The PDK used here is ASAP7 with modified .lib files: the timing, capacitance and power values were changed, while the .lef, .gds and wire RC files are unchanged. All results below are for the modified .lib, and differ from what the original PDK gives.

### config.mk
export PLATFORM = asap7
export DESIGN_NAME = shift4_deser
export DESIGN_NICKNAME = d
export VERILOG_FILES = /design/src/rtl/shift4_deser.sv
export SDC_FILE = /design/constraint.sdc
export NUM_CORES = 1
export LEC_CHECK = 0
export ABC_AREA = 1
export BC_NLDM_LIB_FILES = /design/modified/asap7sc7p5t_AO_RVT_FF_nldm_211120.lib /design/modified/asap7sc7p5t_INVBUF_RVT_FF_nldm_220122.lib /design/modified/asap7sc7p5t_OA_RVT_FF_nldm_211120.lib /design/modified/asap7sc7p5t_SIMPLE_RVT_FF_nldm_211120.lib /design/modified/asap7sc7p5t_SEQ_RVT_FF_nldm_220123.lib
export BUFFER_PORTS_ARGS = -buffer_cell BUFx2_ASAP7_75t_R
export CORE_MARGIN = 1
export CORE_UTILIZATION = 50
export CORNER = BC
export DETAILED_ROUTE_END_ITERATION = 6
export GPL_TIMING_DRIVEN = 0
export PLACE_DENSITY = 0.8
export SLEW_MARGIN = 5
export SYNTH_ARGS = -nofsm -noshare
export SYNTH_HDL_FRONTEND = slang
export SYNTH_SLANG_ARGS = --single-unit
export TNS_END_PERCENT = 20
### constraint.sdc
# times in ps, capacitances in fF
create_clock -name clk -period 210 [get_ports clk]
set_input_delay 63 -clock clk [delete_from_list [all_inputs] [get_ports clk]]
set_output_delay 63 -clock clk [all_outputs]
set_load 1 [all_outputs]
### src/rtl/shift4_deser.sv
// -----------------------------------------------------------------------------
// shift4_deser
// Serial-in / parallel-out deserializer. This is the receive side of the Shift4
// right-shift transmitter. It collects SIZE bits LSB-first, qualified by ena and
// framed by start. Each completed word is presented on a valid/ready output
// register, with overrun and frame-error pulses.
//
// Ports
//   clk        in   1     rising-edge clock
//   areset_n   in   1     asynchronous active-low reset
//   start      in   1     frame start: arms receiver, clears bit count
//   ena        in   1     serial bit valid this cycle
//   sdata      in   1     serial data bit, word LSB first
//   out_ready  in   1     consumer accepts out_data this cycle
//   out_valid  out  1     out_data holds an unconsumed word
//   out_data   out  SIZE  last completed word
//   busy       out  1     receiver is mid-frame (SHIFT state)
//   overrun    out  1     one-cycle pulse: completed word dropped
//   frame_err  out  1     one-cycle pulse: start seen mid-frame
// -----------------------------------------------------------------------------
module shift4_deser #(
    parameter int SIZE = 4
) (
    input  logic            clk,
    input  logic            areset_n,
    input  logic            start,
    input  logic            ena,
    input  logic            sdata,
    input  logic            out_ready,
    output logic            out_valid,
    output logic [SIZE-1:0] out_data,
    output logic            busy,
    output logic            overrun,
    output logic            frame_err
);

    localparam int CW = (SIZE > 2) ? $clog2(SIZE) : 1;
    localparam logic [CW-1:0] LAST = CW'(SIZE - 1);

    typedef enum logic {IDLE, SHIFT} state_e;

    state_e          state_q, state_d;
    // Only SIZE-1 received bits need storing: the final bit arrives on
    // sdata in the same cycle as the completion edge.
    logic [SIZE-2:0] sr_q, sr_d;
    logic [CW-1:0]   cnt_q, cnt_d;
    logic            vld_q, vld_d;
    logic [SIZE-1:0] data_q, data_d;
    logic            ovr_q, ovr_d;
    logic            ferr_q, ferr_d;

    logic [SIZE-1:0] word;
    logic            done;

    // The incoming bit is placed at the MSB. After SIZE bits have been
    // received, the first bit has reached position 0.
    assign word = {sdata, sr_q};

    always_comb begin
        state_d = state_q;
        sr_d    = sr_q;
        cnt_d   = cnt_q;
        done    = 1'b0;
        ferr_d  = 1'b0;
        unique case (state_q)
            IDLE: begin
                if (start) begin
                    state_d = SHIFT;
                    cnt_d   = '0;
                    if (ena) begin
                        sr_d  = word[SIZE-1:1];
                        cnt_d = CW'(1);
                    end
                end
            end
            SHIFT: begin
                if (ena && cnt_q == LAST) begin
                    // A completion takes priority over start. When start is also
                    // asserted, the next frame is re-armed with an empty count,
                    // because this ena was spent on the last bit.
                    done    = 1'b1;
                    cnt_d   = '0;
                    state_d = start ? SHIFT : IDLE;
                end else if (start) begin
                    ferr_d = 1'b1;
                    cnt_d  = '0;
                    if (ena) begin
                        sr_d  = word[SIZE-1:1];
                        cnt_d = CW'(1);
                    end
                end else if (ena) begin
                    sr_d  = word[SIZE-1:1];
                    cnt_d = cnt_q + 1'b1;
                end
            end
            default: state_d = IDLE;
        endcase
    end

    // Output register. A new word is loaded only if the slot is empty or is
    // being drained on this same edge. Otherwise the new word is dropped.
    always_comb begin
        vld_d  = vld_q;
        data_d = data_q;
        ovr_d  = 1'b0;
        if (done) begin
            if (!vld_q || out_ready) begin
                data_d = word;
                vld_d  = 1'b1;
            end else begin
                ovr_d = 1'b1;
            end
        end else if (vld_q && out_ready) begin
            vld_d = 1'b0;
        end
    end

    always_ff @(posedge clk or negedge areset_n) begin
        if (!areset_n) begin
            state_q <= IDLE;
            sr_q    <= '0;
            cnt_q   <= '0;
            vld_q   <= 1'b0;
            data_q  <= '0;
            ovr_q   <= 1'b0;
            ferr_q  <= 1'b0;
        end else begin
            state_q <= state_d;
            sr_q    <= sr_d;
            cnt_q   <= cnt_d;
            vld_q   <= vld_d;
            data_q  <= data_d;
            ovr_q   <= ovr_d;
            ferr_q  <= ferr_d;
        end
    end

    assign out_valid = vld_q;
    assign out_data  = data_q;
    assign busy      = (state_q == SHIFT);
    assign overrun   = ovr_q;
    assign frame_err = ferr_q;

endmodule
### asap7_excerpts/config.mk
# Excerpt of asap7/config.mk
# The design's config.mk overrides what is set with ?=.
export DONT_USE_CELLS          = *x1p*_ASAP7* *xp*_ASAP7*
export DONT_USE_CELLS          += SDF* ICG*
export PLACE_DENSITY ?= 0.60
export MIN_ROUTING_LAYER       ?= M2
export MIN_CLK_ROUTING_LAYER   ?= M4
export MAX_ROUTING_LAYER       ?= M7
### asap7_excerpts/tech.lef
# Excerpt of asap7/lef/asap7_tech_1x_201209.lef
LAYER M1
  TYPE ROUTING ;
  DIRECTION VERTICAL ;
  PITCH 0.036 ;
  WIDTH 0.018 ;
END M1
LAYER M2
  TYPE ROUTING ;
  DIRECTION HORIZONTAL ;
  WIDTH 0.018 ;
  PITCH 0.045 0.036 ;
END M2
LAYER M3
  TYPE ROUTING ;
  DIRECTION VERTICAL ;
  PITCH 0.036 ;
  WIDTH 0.018 ;
END M3
LAYER M4
  TYPE ROUTING ;
  DIRECTION HORIZONTAL ;
  PITCH 0.048 ;
  WIDTH 0.024 ;
END M4
LAYER M5
  TYPE ROUTING ;
  DIRECTION VERTICAL ;
  PITCH 0.048 ;
  WIDTH 0.024 ;
END M5
LAYER M6
  TYPE ROUTING ;
  DIRECTION HORIZONTAL ;
  PITCH 0.064 ;
  WIDTH 0.032 ;
END M6
LAYER M7
  TYPE ROUTING ;
  DIRECTION VERTICAL ;
  PITCH 0.064 ;
  WIDTH 0.032 ;
  TYPE ROUTING ;
  DIRECTION VERTICAL ;
END M7
# Excerpt of asap7/lef/asap7sc7p5t_28_R_1x_220121a.lef
SITE asap7sc7p5t
  CLASS CORE ;
  SIZE 0.054 BY 0.270 ;
END asap7sc7p5t
### asap7_excerpts/setRC.tcl
# Excerpt of asap7/setRC.tcl
# kohm/um and fF/um, for estimates until the routed wires are extracted.
set_layer_rc -layer M2 -resistance 4.62311E-02 -capacitance 1.84542E-01
set_layer_rc -layer M3 -resistance 3.63251E-02 -capacitance 1.53955E-01
set_layer_rc -layer M4 -resistance 2.03083E-02 -capacitance 1.89434E-01
set_layer_rc -layer M5 -resistance 1.93005E-02 -capacitance 1.71593E-01
set_layer_rc -layer M6 -resistance 1.18619E-02 -capacitance 1.76146E-01
set_layer_rc -layer M7 -resistance 1.25311E-02 -capacitance 1.47030E-01
set_wire_rc -signal -resistance 3.23151E-02 -capacitance 1.73323E-01
set_wire_rc -clock -resistance 5.13971E-02 -capacitance 1.44549E-01
### asap7_excerpts/modified/cells.lib
/* modified .lib (not the original values) */
/* Excerpt of the modified library that the flow read. It holds, for a selection of cell families,
   the type with the most instances after synthesis. It also covers part of the worst setup path
   after synthesis. Delay tables are given for some arcs of that path, cut to the rows and columns
   near its slews and loads. Further tables are examples, with their first few index points only.
   Units and nominal conditions, the same in each file, are given once. Everything else is left out.
   */
/* /design/modified/asap7sc7p5t_AO_RVT_FF_nldm_211120.lib (modified) */
library (asap7sc7p5t_AO_RVT_FF_nldm_211120) {
  delay_model : table_lookup;
  capacitive_load_unit (1,ff);
  leakage_power_unit : "1pW";
  time_unit : "1ps";
  voltage_unit : "1V";
  nom_voltage : 0.77;
  lu_table_template (delay_template_7x7_x1) {
    variable_1 : input_net_transition;
    variable_2 : total_output_net_capacitance;
  }
  cell (AO21x1_ASAP7_75t_R) {
    area : 0.08748;
    leakage_power () {
      value : 41.8277;
    }
    pin (Y) {
      direction : output;
      function : "(A1 * A2) + (B)";
      max_capacitance : 46.08;
      timing () {
        related_pin : "A1";
        timing_sense : positive_unate;
        timing_type : combinational;
        cell_rise (delay_template_7x7_x1) {
          index_1 ("5, 10, 20");
          index_2 ("0.72, 1.44, 2.88");
          values ( \
            "20.5502, 24.3413, 31.1316", \
            "22.0134, 25.8107, 32.5921", \
            "24.4361, 28.3028, 35.1563" \
          );
        }
      }
    }
    pin (A1) {
      direction : input;
      capacitance : 0.657208;
      rise_capacitance : 0.657208;
      fall_capacitance : 0.648293;
    }
    pin (A2) {
      direction : input;
      capacitance : 0.672223;
      rise_capacitance : 0.672223;
      fall_capacitance : 0.672041;
    }
    pin (B) {
      direction : input;
      capacitance : 0.672531;
      rise_capacitance : 0.664427;
      fall_capacitance : 0.672531;
    }
  }
}
/* /design/modified/asap7sc7p5t_INVBUF_RVT_FF_nldm_220122.lib (modified) */
library (asap7sc7p5t_INVBUF_RVT_FF_nldm_211120) {
  lu_table_template (delay_template_7x7_x1) {
    variable_1 : input_net_transition;
    variable_2 : total_output_net_capacitance;
  }
  cell (INVx1_ASAP7_75t_R) {
    area : 0.04374;
    leakage_power () {
      value : 28.0499;
    }
    pin (Y) {
      direction : output;
      function : "!A";
      max_capacitance : 46.08;
      timing () {
        related_pin : "A";
        timing_sense : negative_unate;
        timing_type : combinational;
        cell_rise (delay_template_7x7_x1) {
          index_1 ("20, 40, 80");
          index_2 ("2.88, 5.76");
          values ( \
            "21.0573, 31.018", \
            "28.0873, 40.0973", \
            "37.8079, 53.9763" \
          );
        }
      }
    }
    pin (A) {
      direction : input;
      capacitance : 0.683716;
      rise_capacitance : 0.683678;
      fall_capacitance : 0.683716;
    }
  }
  cell (INVx5_ASAP7_75t_R) {
    area : 0.10206;
    pin (Y) {
      direction : output;
      function : "!A";
      max_capacitance : 184.32;
      timing () {
        related_pin : "A";
        timing_sense : negative_unate;
        timing_type : combinational;
        cell_fall (delay_template_7x7_x1) {
          index_1 ("5, 10");
          index_2 ("2.88, 5.76, 11.52, 23.04");
          values ( \
            "5.62815, 7.48369, 11.0876, 18.2102", \
            "6.93353, 9.29807, 13.0793, 20.1528" \
          );
        }
      }
    }
    pin (A) {
      direction : input;
      capacitance : 3.22842;
      rise_capacitance : 3.22842;
      fall_capacitance : 3.22213;
    }
  }
}
/* /design/modified/asap7sc7p5t_OA_RVT_FF_nldm_211120.lib (modified) */
library (asap7sc7p5t_OA_RVT_FF_nldm_211120) {
  lu_table_template (delay_template_7x7_x1) {
    variable_1 : input_net_transition;
    variable_2 : total_output_net_capacitance;
  }
  cell (OAI21x1_ASAP7_75t_R) {
    area : 0.11664;
    leakage_power () {
      value : 67.7652;
    }
    pin (Y) {
      direction : output;
      function : "(!A1 * !A2) + (!B)";
      max_capacitance : 46.08;
      timing () {
        related_pin : "A1";
        timing_sense : negative_unate;
        timing_type : combinational;
        cell_rise (delay_template_7x7_x1) {
          index_1 ("5, 10");
          index_2 ("0.72, 1.44, 2.88");
          values ( \
            "12.351, 15.4549, 21.4601", \
            "14.7898, 17.8449, 23.8686" \
          );
        }
      }
    }
    pin (A1) {
      direction : input;
      capacitance : 1.4127;
      rise_capacitance : 1.4127;
      fall_capacitance : 1.39641;
    }
    pin (A2) {
      direction : input;
      capacitance : 1.22997;
      rise_capacitance : 1.22848;
      fall_capacitance : 1.22997;
    }
    pin (B) {
      direction : input;
      capacitance : 1.57193;
      rise_capacitance : 1.57123;
      fall_capacitance : 1.57193;
    }
  }
}
/* /design/modified/asap7sc7p5t_SIMPLE_RVT_FF_nldm_211120.lib (modified) */
library (asap7sc7p5t_SIMPLE_RVT_FF_nldm_250407) {
  lu_table_template (delay_template_7x7) {
    variable_1 : input_net_transition;
    variable_2 : total_output_net_capacitance;
  }
  power_lut_template (power_template_7x7) {
    variable_1 : input_transition_time;
    variable_2 : total_output_net_capacitance;
  }
  cell (AND2x2_ASAP7_75t_R) {
    area : 0.08748;
    cell_leakage_power : 41.1253;
    leakage_power () {
      value : 41.1253;
    }
    pin (Y) {
      direction : output;
      function : "(A * B)";
      max_capacitance : 92.16;
      timing () {
        related_pin : "A";
        timing_sense : positive_unate;
        timing_type : combinational;
        cell_rise (delay_template_7x7) {
          index_1 ("5, 10, 20");
          index_2 ("1.44, 2.88, 5.76");
          values ( \
            "23.7489, 27.8154, 34.8302", \
            "25.334, 29.3967, 36.4022", \
            "28.1631, 32.2472, 39.2735" \
          );
        }
      }
    }
    pin (A) {
      direction : input;
      capacitance : 0.588148;
      rise_capacitance : 0.588148;
      fall_capacitance : 0.576405;
    }
    pin (B) {
      direction : input;
      capacitance : 0.600091;
      rise_capacitance : 0.599185;
      fall_capacitance : 0.600091;
    }
  }
  cell (NAND2x1_ASAP7_75t_R) {
    area : 0.08748;
    cell_leakage_power : 59.1485;
    leakage_power () {
      value : 59.1485;
    }
    pin (Y) {
      direction : output;
      function : "(!A) + (!B)";
      max_capacitance : 46.08;
      internal_power () {
        related_pin : "B";
        rise_power (power_template_7x7) {
          index_1 ("5, 10");
          index_2 ("0.72, 1.44, 2.88");
          values ( \
            "0.204604, 0.223698, 0.241169", \
            "0.186611, 0.203177, 0.222446" \
          );
        }
      }
    }
    pin (A) {
      direction : input;
      capacitance : 1.18688;
      rise_capacitance : 1.18688;
      fall_capacitance : 1.14984;
    }
    pin (B) {
      direction : input;
      capacitance : 1.1886;
      rise_capacitance : 1.18683;
      fall_capacitance : 1.1886;
    }
  }
  cell (NAND2x2_ASAP7_75t_R) {
    area : 0.1458;
    pin (Y) {
      direction : output;
      function : "(!A) + (!B)";
      max_capacitance : 92.16;
      timing () {
        related_pin : "B";
        timing_sense : negative_unate;
        timing_type : combinational;
        cell_fall (delay_template_7x7) {
          index_1 ("20, 40");
          index_2 ("5.76, 11.52");
          values ( \
            "19.8574, 28.6532", \
            "24.9637, 36.2924" \
          );
        }
      }
    }
    pin (A) {
      direction : input;
      capacitance : 2.309;
      rise_capacitance : 2.309;
      fall_capacitance : 2.23981;
    }
    pin (B) {
      direction : input;
      capacitance : 2.44394;
      rise_capacitance : 2.43975;
      fall_capacitance : 2.44394;
    }
  }
  cell (NOR2x1_ASAP7_75t_R) {
    area : 0.08748;
    cell_leakage_power : 22.019;
    leakage_power () {
      value : 22.019;
    }
    pin (Y) {
      direction : output;
      function : "(!A * !B)";
      max_capacitance : 46.08;
      timing () {
        related_pin : "A";
        timing_sense : negative_unate;
        timing_type : combinational;
        cell_rise (delay_template_7x7) {
          index_1 ("20, 40");
          index_2 ("0.72, 1.44");
          values ( \
            "12.3011, 15.2874", \
            "15.0123, 18.6867" \
          );
        }
      }
      internal_power () {
        related_pin : "B";
        rise_power (power_template_7x7) {
          index_1 ("5, 10");
          index_2 ("0.72, 1.44");
          values ( \
            "0.70516, 0.721456", \
            "0.687042, 0.700556" \
          );
        }
      }
    }
    pin (A) {
      direction : input;
      capacitance : 0.882446;
      rise_capacitance : 0.852728;
      fall_capacitance : 0.882446;
    }
    pin (B) {
      direction : input;
      capacitance : 0.894394;
      rise_capacitance : 0.894394;
      fall_capacitance : 0.892806;
    }
  }
  cell (NOR2x2_ASAP7_75t_R) {
    area : 0.1458;
    pin (Y) {
      direction : output;
      function : "(!A * !B)";
      max_capacitance : 92.16;
      timing () {
        related_pin : "B";
        timing_sense : negative_unate;
        timing_type : combinational;
        cell_rise (delay_template_7x7) {
          index_1 ("5, 10, 20");
          index_2 ("2.88, 5.76, 11.52, 23.04");
          values ( \
            "10.2483, 15.0844, 24.5798, 43.424", \
            "12.166, 17.0232, 26.5502, 45.4316", \
            "15.2884, 21.0058, 30.5816, 49.498" \
          );
        }
      }
    }
    pin (A) {
      direction : input;
      capacitance : 1.70773;
      rise_capacitance : 1.65141;
      fall_capacitance : 1.70773;
    }
    pin (B) {
      direction : input;
      capacitance : 1.80353;
      rise_capacitance : 1.80353;
      fall_capacitance : 1.80011;
    }
  }
  cell (NOR3x1_ASAP7_75t_R) {
    area : 0.16038;
    pin (Y) {
      direction : output;
      function : "(!A * !B * !C)";
      max_capacitance : 46.08;
      timing () {
        related_pin : "A";
        timing_sense : negative_unate;
        timing_type : combinational;
        cell_fall (delay_template_7x7) {
          index_1 ("20, 40, 80");
          index_2 ("0.72, 1.44");
          values ( \
            "12.6591, 15.8688", \
            "15.9555, 20.0919", \
            "20.5134, 25.851" \
          );
        }
      }
    }
    pin (A) {
      direction : input;
      capacitance : 1.16254;
      rise_capacitance : 1.16254;
      fall_capacitance : 1.15872;
    }
    pin (B) {
      direction : input;
      capacitance : 1.13116;
      rise_capacitance : 1.09125;
      fall_capacitance : 1.13116;
    }
    pin (C) {
      direction : input;
      capacitance : 1.09933;
      rise_capacitance : 1.05508;
      fall_capacitance : 1.09933;
    }
  }
  cell (TIEHIx1_ASAP7_75t_R) {
    area : 0.04374;
    cell_leakage_power : 0.389181;
    leakage_power () {
      value : 0.389181;
    }
    pin (H) {
      direction : output;
      function : "1";
    }
  }
}
/* /design/modified/asap7sc7p5t_SEQ_RVT_FF_nldm_220123.lib (modified) */
library (asap7sc7p5t_SEQ_RVT_FF_nldm_220123) {
  lu_table_template (delay_template_7x7) {
    variable_1 : input_net_transition;
    variable_2 : total_output_net_capacitance;
  }
  power_lut_template (passive_power_template_7x1) {
    variable_1 : input_transition_time;
  }
  cell (DFFASRHQNx1_ASAP7_75t_R) {
    area : 0.37908;
    leakage_power () {
      value : 144.91;
    }
    pin (QN) {
      direction : output;
      function : "IQN";
      max_capacitance : 46.08;
      timing () {
        related_pin : "CLK";
        timing_sense : non_unate;
        timing_type : rising_edge;
        cell_rise (delay_template_7x7) {
          index_1 ("5, 10, 20");
          index_2 ("0.72, 1.44, 2.88");
          values ( \
            "41.0077, 44.9281, 51.399", \
            "42.6895, 46.6211, 53.0951", \
            "45.6951, 49.6272, 56.1006" \
          );
        }
      }
    }
    pin (CLK) {
      direction : input;
      capacitance : 0.422648;
      rise_capacitance : 0.422648;
      fall_capacitance : 0.422485;
      internal_power () {
        when : "(!D * !RESETN * !SETN * !QN)";
        rise_power (passive_power_template_7x1) {
          index_1 ("5, 10");
          values ( \
            "0.438195, 0.431855" \
          );
        }
      }
    }
    pin (D) {
      direction : input;
      capacitance : 0.52368;
      rise_capacitance : 0.52368;
      fall_capacitance : 0.521229;
    }
    pin (RESETN) {
      direction : input;
      capacitance : 0.674444;
      rise_capacitance : 0.674444;
      fall_capacitance : 0.672255;
    }
    pin (SETN) {
      direction : input;
      capacitance : 0.978146;
      rise_capacitance : 0.976172;
      fall_capacitance : 0.978146;
    }
    ff (IQN,IQNN) {
      clear : "!SETN";
      clocked_on : "CLK";
      next_state : "!D";
      preset : "!RESETN";
    }
  }
}
# results with the modified .lib
== Word-level counts from Yosys, hierarchy flattened ==
Cells that the tools add are included.

* Flip-flop bits (word level): 13
* Output and inout port bits: 8
* Word-level logic and storage cells: 45

* Add/sub/neg operators: 1
* Equal/unequal tests: 5
* Muxes and demuxes: 22
* Bitwise operators: 1
* Reductions and logical operators: 9

{| class="wikitable"
|+ Operators with widths
! operator !! number
|-
| 2-to-1 mux 1 bit || 12
|-
| 2-to-1 mux 3 bit || 3
|-
| 2-to-1 mux 2 bit || 4
|-
| AND reduction 2 bit || 4
|-
| case mux 3 bit (2 select lines) || 1
|-
| != test 2 bit (second input constant) || 2
|-
| != test 4 x 3 -> 1 bit (second input constant) || 1
|-
| case mux 2 bit (2 select lines) || 1
|-
| adder 2 x 1 -> 2 bit (second input constant) || 1
|-
| equality test 2 bit (second input constant) || 1
|-
| logical AND 1 bit || 2
|-
| != test 2 x 1 -> 1 bit (second input constant) || 1
|-
| case mux 1 bit (2 select lines) || 1
|-
| nonzero test 2 bit || 1
|-
| logical NOT 1 bit || 1
|-
| logical OR 1 bit || 1
|-
| NOT 1 bit || 1
|}

== Logic depth before layout (Yosys ltp) ==
* Depth in word-level cells: 6
* Mapped depth: 6

== Worst setup path before layout ==
OpenSTA, ideal clock, no wires.

* Path kind: input -> register
* From: input ena
* To: register sr_q[0]
* Data arrival time: 172.2 ps
* Setup slack: 20.8 ps
* Cell stages on the path: 6
* Buffers on the path: 0
* Path through: INVx5 NOR2x2 NAND2x2 INVx1 NOR3x1 NOR2x1

* Longest elaborated chain between the ends: 3

{| class="wikitable"
|+ RTL lines
! what !! RTL line !! RTL
|-
| start, declared || 27 || <nowiki>input logic ena,</nowiki>
|-
| 2-to-1 mux 3 bit or logical AND 1 bit (tied branches) || -- ||
|-
| 2-to-1 mux 3 bit (tied with other cells) || -- ||
|-
| case mux 3 bit (2 select lines) or AND reduction 2 bit (tied branches) || -- ||
|-
| end signal, assigned || 129 || <nowiki>sr_q <= sr_d;</nowiki>
|-
| end, declared || 45 || <nowiki>logic [SIZE-2:0] sr_q, sr_d;</nowiki>
|}

Several ways; a longest one is shown, not always the timed one. The select of a mux whose other input is x is not followed.
A chain may end at the register's enable or synchronous reset.

== Final worst setup path ==
* From: register state_q, in the netlist busy
* To: output busy

{| class="wikitable"
|+ RTL lines
! what !! RTL line !! RTL
|-
| start, declared || 42 || <nowiki>state_e state_q, state_d;</nowiki>
|-
| start signal, assigned || 128 || <nowiki>state_q <= state_d;</nowiki>
|-
| end, declared || 32 || <nowiki>output logic busy,</nowiki>
|}

No word-level cell between the ends.

== Use of the excerpt's cells after synthesis ==
{| class="wikitable"
|+ Instances and area
! cell type !! number !! area (um^2)
|-
| INVx1 || 15 || 0.656
|-
| DFFASRHQNx1 || 13 || 4.928
|-
| NOR2x1 || 13 || 1.137
|-
| NAND2x1 || 10 || 0.875
|-
| NOR3x1 || 9 || 1.443
|-
| OAI21x1 || 5 || 0.583
|-
| NOR2x2 || 2 || 0.292
|-
| AO21x1 || 2 || 0.175
|-
| NAND2x2 || 1 || 0.146
|-
| INVx5 || 1 || 0.102
|-
| AND2x2 || 1 || 0.087
|-
| TIEHIx1 || 1 || 0.044
|-
| types not in the excerpt (3) || 3 || 0.306
|-
| all cells || 76 || 10.775
|}

== Cell delays on the worst setup path before layout ==
OpenSTA, ideal clock, no wires.

* Path kind: input -> register
* Input arrival: 63.0 ps

{| class="wikitable"
|+ Arc by arc
! cell type !! timing arc !! transitions !! input slew (ps) !! fanout !! load (fF) !! cell delay (ps) !! arrival at the output (ps)
|-
| INVx5 || A->Y || rise->fall || 0.0 || 5 || 6.31 || 6.0 || 69.0
|-
| NOR2x2 || B->Y || fall->rise || 8.9 || 5 || 5.78 || 16.6 || 85.6
|-
| NAND2x2 || B->Y || rise->fall || 31.2 || 7 || 8.59 || 27.7 || 113.3
|-
| INVx1 || A->Y || fall->rise || 38.4 || 3 || 3.49 || 30.0 || 143.4
|-
| NOR3x1 || A->Y || rise->fall || 38.4 || 1 || 0.88 || 16.6 || 160.0
|-
| NOR2x1 || A->Y || fall->rise || 25.8 || 1 || 0.52 || 12.2 || 172.2
|}

* Data arrival time: 172.2 ps
* Data required time: 193.0 ps
* Setup slack: 20.8 ps

# results with the modified .lib
==> flow_metrics.py <==
metrics = {
    "placed_design": {
        "gp_congestion": 0.470,
        "io_buffers": 13,
        "place_hpwl_um": 124,
        "dp_slack_ps": -26.2,
    },
    "route": {
        "drc": 0,
        "routed_wl_um": 151,
        "avgRoutedWirePerCell_um": 1.09,
        "num_vias": 675,
        "antenna_left": 0,
        "vias_per_cell": 4.86,
        "drt_pass1_iterations": 2,
        "drtIter0Drc": 8,
    },
    "clock_tree": {
        "h-tree-depth": 1,
        "cts_sinks": 13,
        "clock_latency_ps": 42,
        "hold_buffers": 0,
        "cts_buffers": 3,
        "tritoncts": "built",
        "clk_pin_slew_ps": 21,
        "cts_root_buffer": "BUFx2",
        "cts_buffer_depth": 2,
    },
    "sta": {
        "slew_viol_final": 0,
        "setup_viol": 0,
        "finalHoldViolations": 0,
        "slew-limit-headroom_pct": 75.6,
        "clock.fmax_ghz": 4.81,
        "final.setup_skew_ps": 2.81,
        "final.setup.worst_slack_ps": 2.24,
        "worst_pin_slew_ps": 78.1,
        "rsz0062_at_grt": "yes",
        "fin_crit_sh_pct": 98.9,
        "period_needed_ps": 208,
    },
    "floorplan": {
        "die_h_um": 6.64,
        "start_util_pct": 54.3,
        "dieArea_sq_um": 44.1,
        "ios": 14,
        "fp.dieW_um": 6.64,
        "core_sq_um": 19.8,
        "row_count": 16,
    },
    "yosys": {
        "synth_area_sq_um": 10.8,
        "netlist_top_cells_area": "DFFASRHQNx1 (46%), NOR3x1 (13%), NOR2x1 (11%)",
        "seq_area_frac_synth_pct": 45.7,
        "postSynthCellCount": 76,
        "postSynthAreaPerCell_sq_um": 0.142,
        "ys_ff_latch": 13,
        "synth_cell_types": 15,
        "synth.top_cell.area_share_pct": 45.7,
        "synth.largest_area_cell": "DFFASRHQNx1",
        "yosysWarnings": 1,
    },
    "worst_setup_path": {
        "cp.arrival_ps": 145,
        "cp.required_ps": 147,
        "rrSetupSlack_ps": 8,
        "cp_max_fo": 3,
        "critical_path.top_delay_family": "flip-flops",
        "crit_path_top_delay_cell": "DFFASRHQNx1",
        "critPathMaxStageDelay_ps": 53,
        "critPathKind": "reg -> out",
        "worst_r2r_startpoint": "busy$_DFF_PN0_",
        "startpoint_type": "flop",
        "critPathCaptureType": "primary output",
        "cp.buffers_inverters": 2,
        "crit_path_cell_trace": "INVx1, BUFx2",
        "crit_start": "busy$_DFF_PN0_",
    },
    "power_and_ir_drop": {
        "p_leak_nw": 3.71,
        "ir_drop_mv": 7.49,
        "p_total_mw": 0.319,
        "powerDensity_nw_per_um2": 23400,
    },
    "final_layout": {
        "regArea_sq_um": 4.93,
        "area_delta_synth_final_pct": 26.8,
        "drive_above_1_share_pct": 24.3,
        "diodes": 0,
        "nFillCells": 135,
        "multi_input_area_sq_um": 5.04,
        "fin_nets": 114,
        "finish.utilization_pct": 68.9,
    },
    "global_route": {
        "grt_max_degree": 14,
        "grt_pass1_vias": 657,
        "overflow": 0,
        "grt_pass1_wl_um": 269,
        "track_usage_pct": 4.96,
    },
    "status": {
        "outcome": "complete, no violations",
    },
    "worst_hold_path": {
        "hp-class": "in -> async",
    },
    "job": {
        "maxCapViolCount": 0,
    },
}
per-stage QoR:
stage / TNS [ps] / hold slack (ps) / cell area [sq um] / instances
floorplan: 0 / 44.2 / 11.3 / 88
global placement: -156 / 60.0 / 13.2 / 133
detailed placement: -171 / 60.5 / 13.2 / 133
CTS: 0 / 23.9 / 13.6 / 139
global route: -0.250 / 23.4 / 13.7 / 139
finish: 0 / 23.9 / 13.7 / 139
cell usage after synthesis (all sizes together):
library cell and n:
AND2 1, NOR2 15, OA21 1, AND3 1, OAI21 5, NAND2 11, DFFASRHQN 13, TIEHI 1
AO21 2, NOR3 9, INV 16, AOI21 1
state kept, by name, summed over array words and instances, names as in the netlist:
| signal | flops |
|---|---|
| busy | 1 |
| cnt_q | 2 |
| frame_err | 1 |
| out_data | 4 |
| out_valid | 1 |
| overrun | 1 |
| sr_q | 3 |
worst register-to-register path, delay by kind of cell (launching register included):
kind          cells  stage delay [ps]
flops             1               53
buf+inv           1               28
simple gates      5              108
what timing repair did:
action | in CTS | in global routing
pin swaps | 0 | 0
gates resized for setup | 0 | 1
endpoints found under the setup margin | 1 | 4
setup buffers | 2 | 0
final cells by class:
cell class,count,share of cell area (%)
well taps,32,6.83
inverters,16,5.66
clock buffers,4,2.13
tie cells,13,4.16
flip-flops and latches,13,36.1
multi-input cells,46,36.9
repair buffers,15,8.22
metal layers:
layer,vias to the layer above,track usage (%),routed length [um]
M7,-,0,0
M1,278,-,-
M4,7,1.18,14
M3,30,9.88,72
M5,0,3.41,8
M2,360,9.96,55
M6,0,0,0
final timing paths:
path                                                 to  cells after the start
worst max-delay path                               busy                      2
worst min-delay path                sr_q[2]$_DFFE_PN0P_                      1
worst max register to register  out_data[2]$_DFFE_PN0P_                      6
worst min register to register  out_data[2]$_DFFE_PN0P_                      3
max in group asynchronous          cnt_q[1]$_DFFE_PN0P_                      1
min in group clk                out_data[3]$_DFFE_PN0P_                      3
power breakdown:
group | switching (mW) | internal, mW
Clock | 0.0258 | 0.0293
Sequential | 0.00912 | 0.146
Combinational | 0.0618 | 0.0472
Total | 0.0967 | 0.223
kinds of logic after synthesis:
kind of cell	share of synthesized area, %
compound gates	9.07
other cells	0.406
buf+inv	7.04
simple gates	37.8
flops	45.7
cells in the final DEF (no fill, tap or decap), types with 2 or more instances in the layout:
master	count
TIEHIx1	13
AO21x1	2
BUFx3	2
NAND2x1	10
DFFASRHQNx1	13
INVx1	14
NOR3x1	9
NOR2x2	2
NOR2x1	13
BUFx2	17
OAI21x1	5
Note: power is estimated with default switching activity, not from simulation.
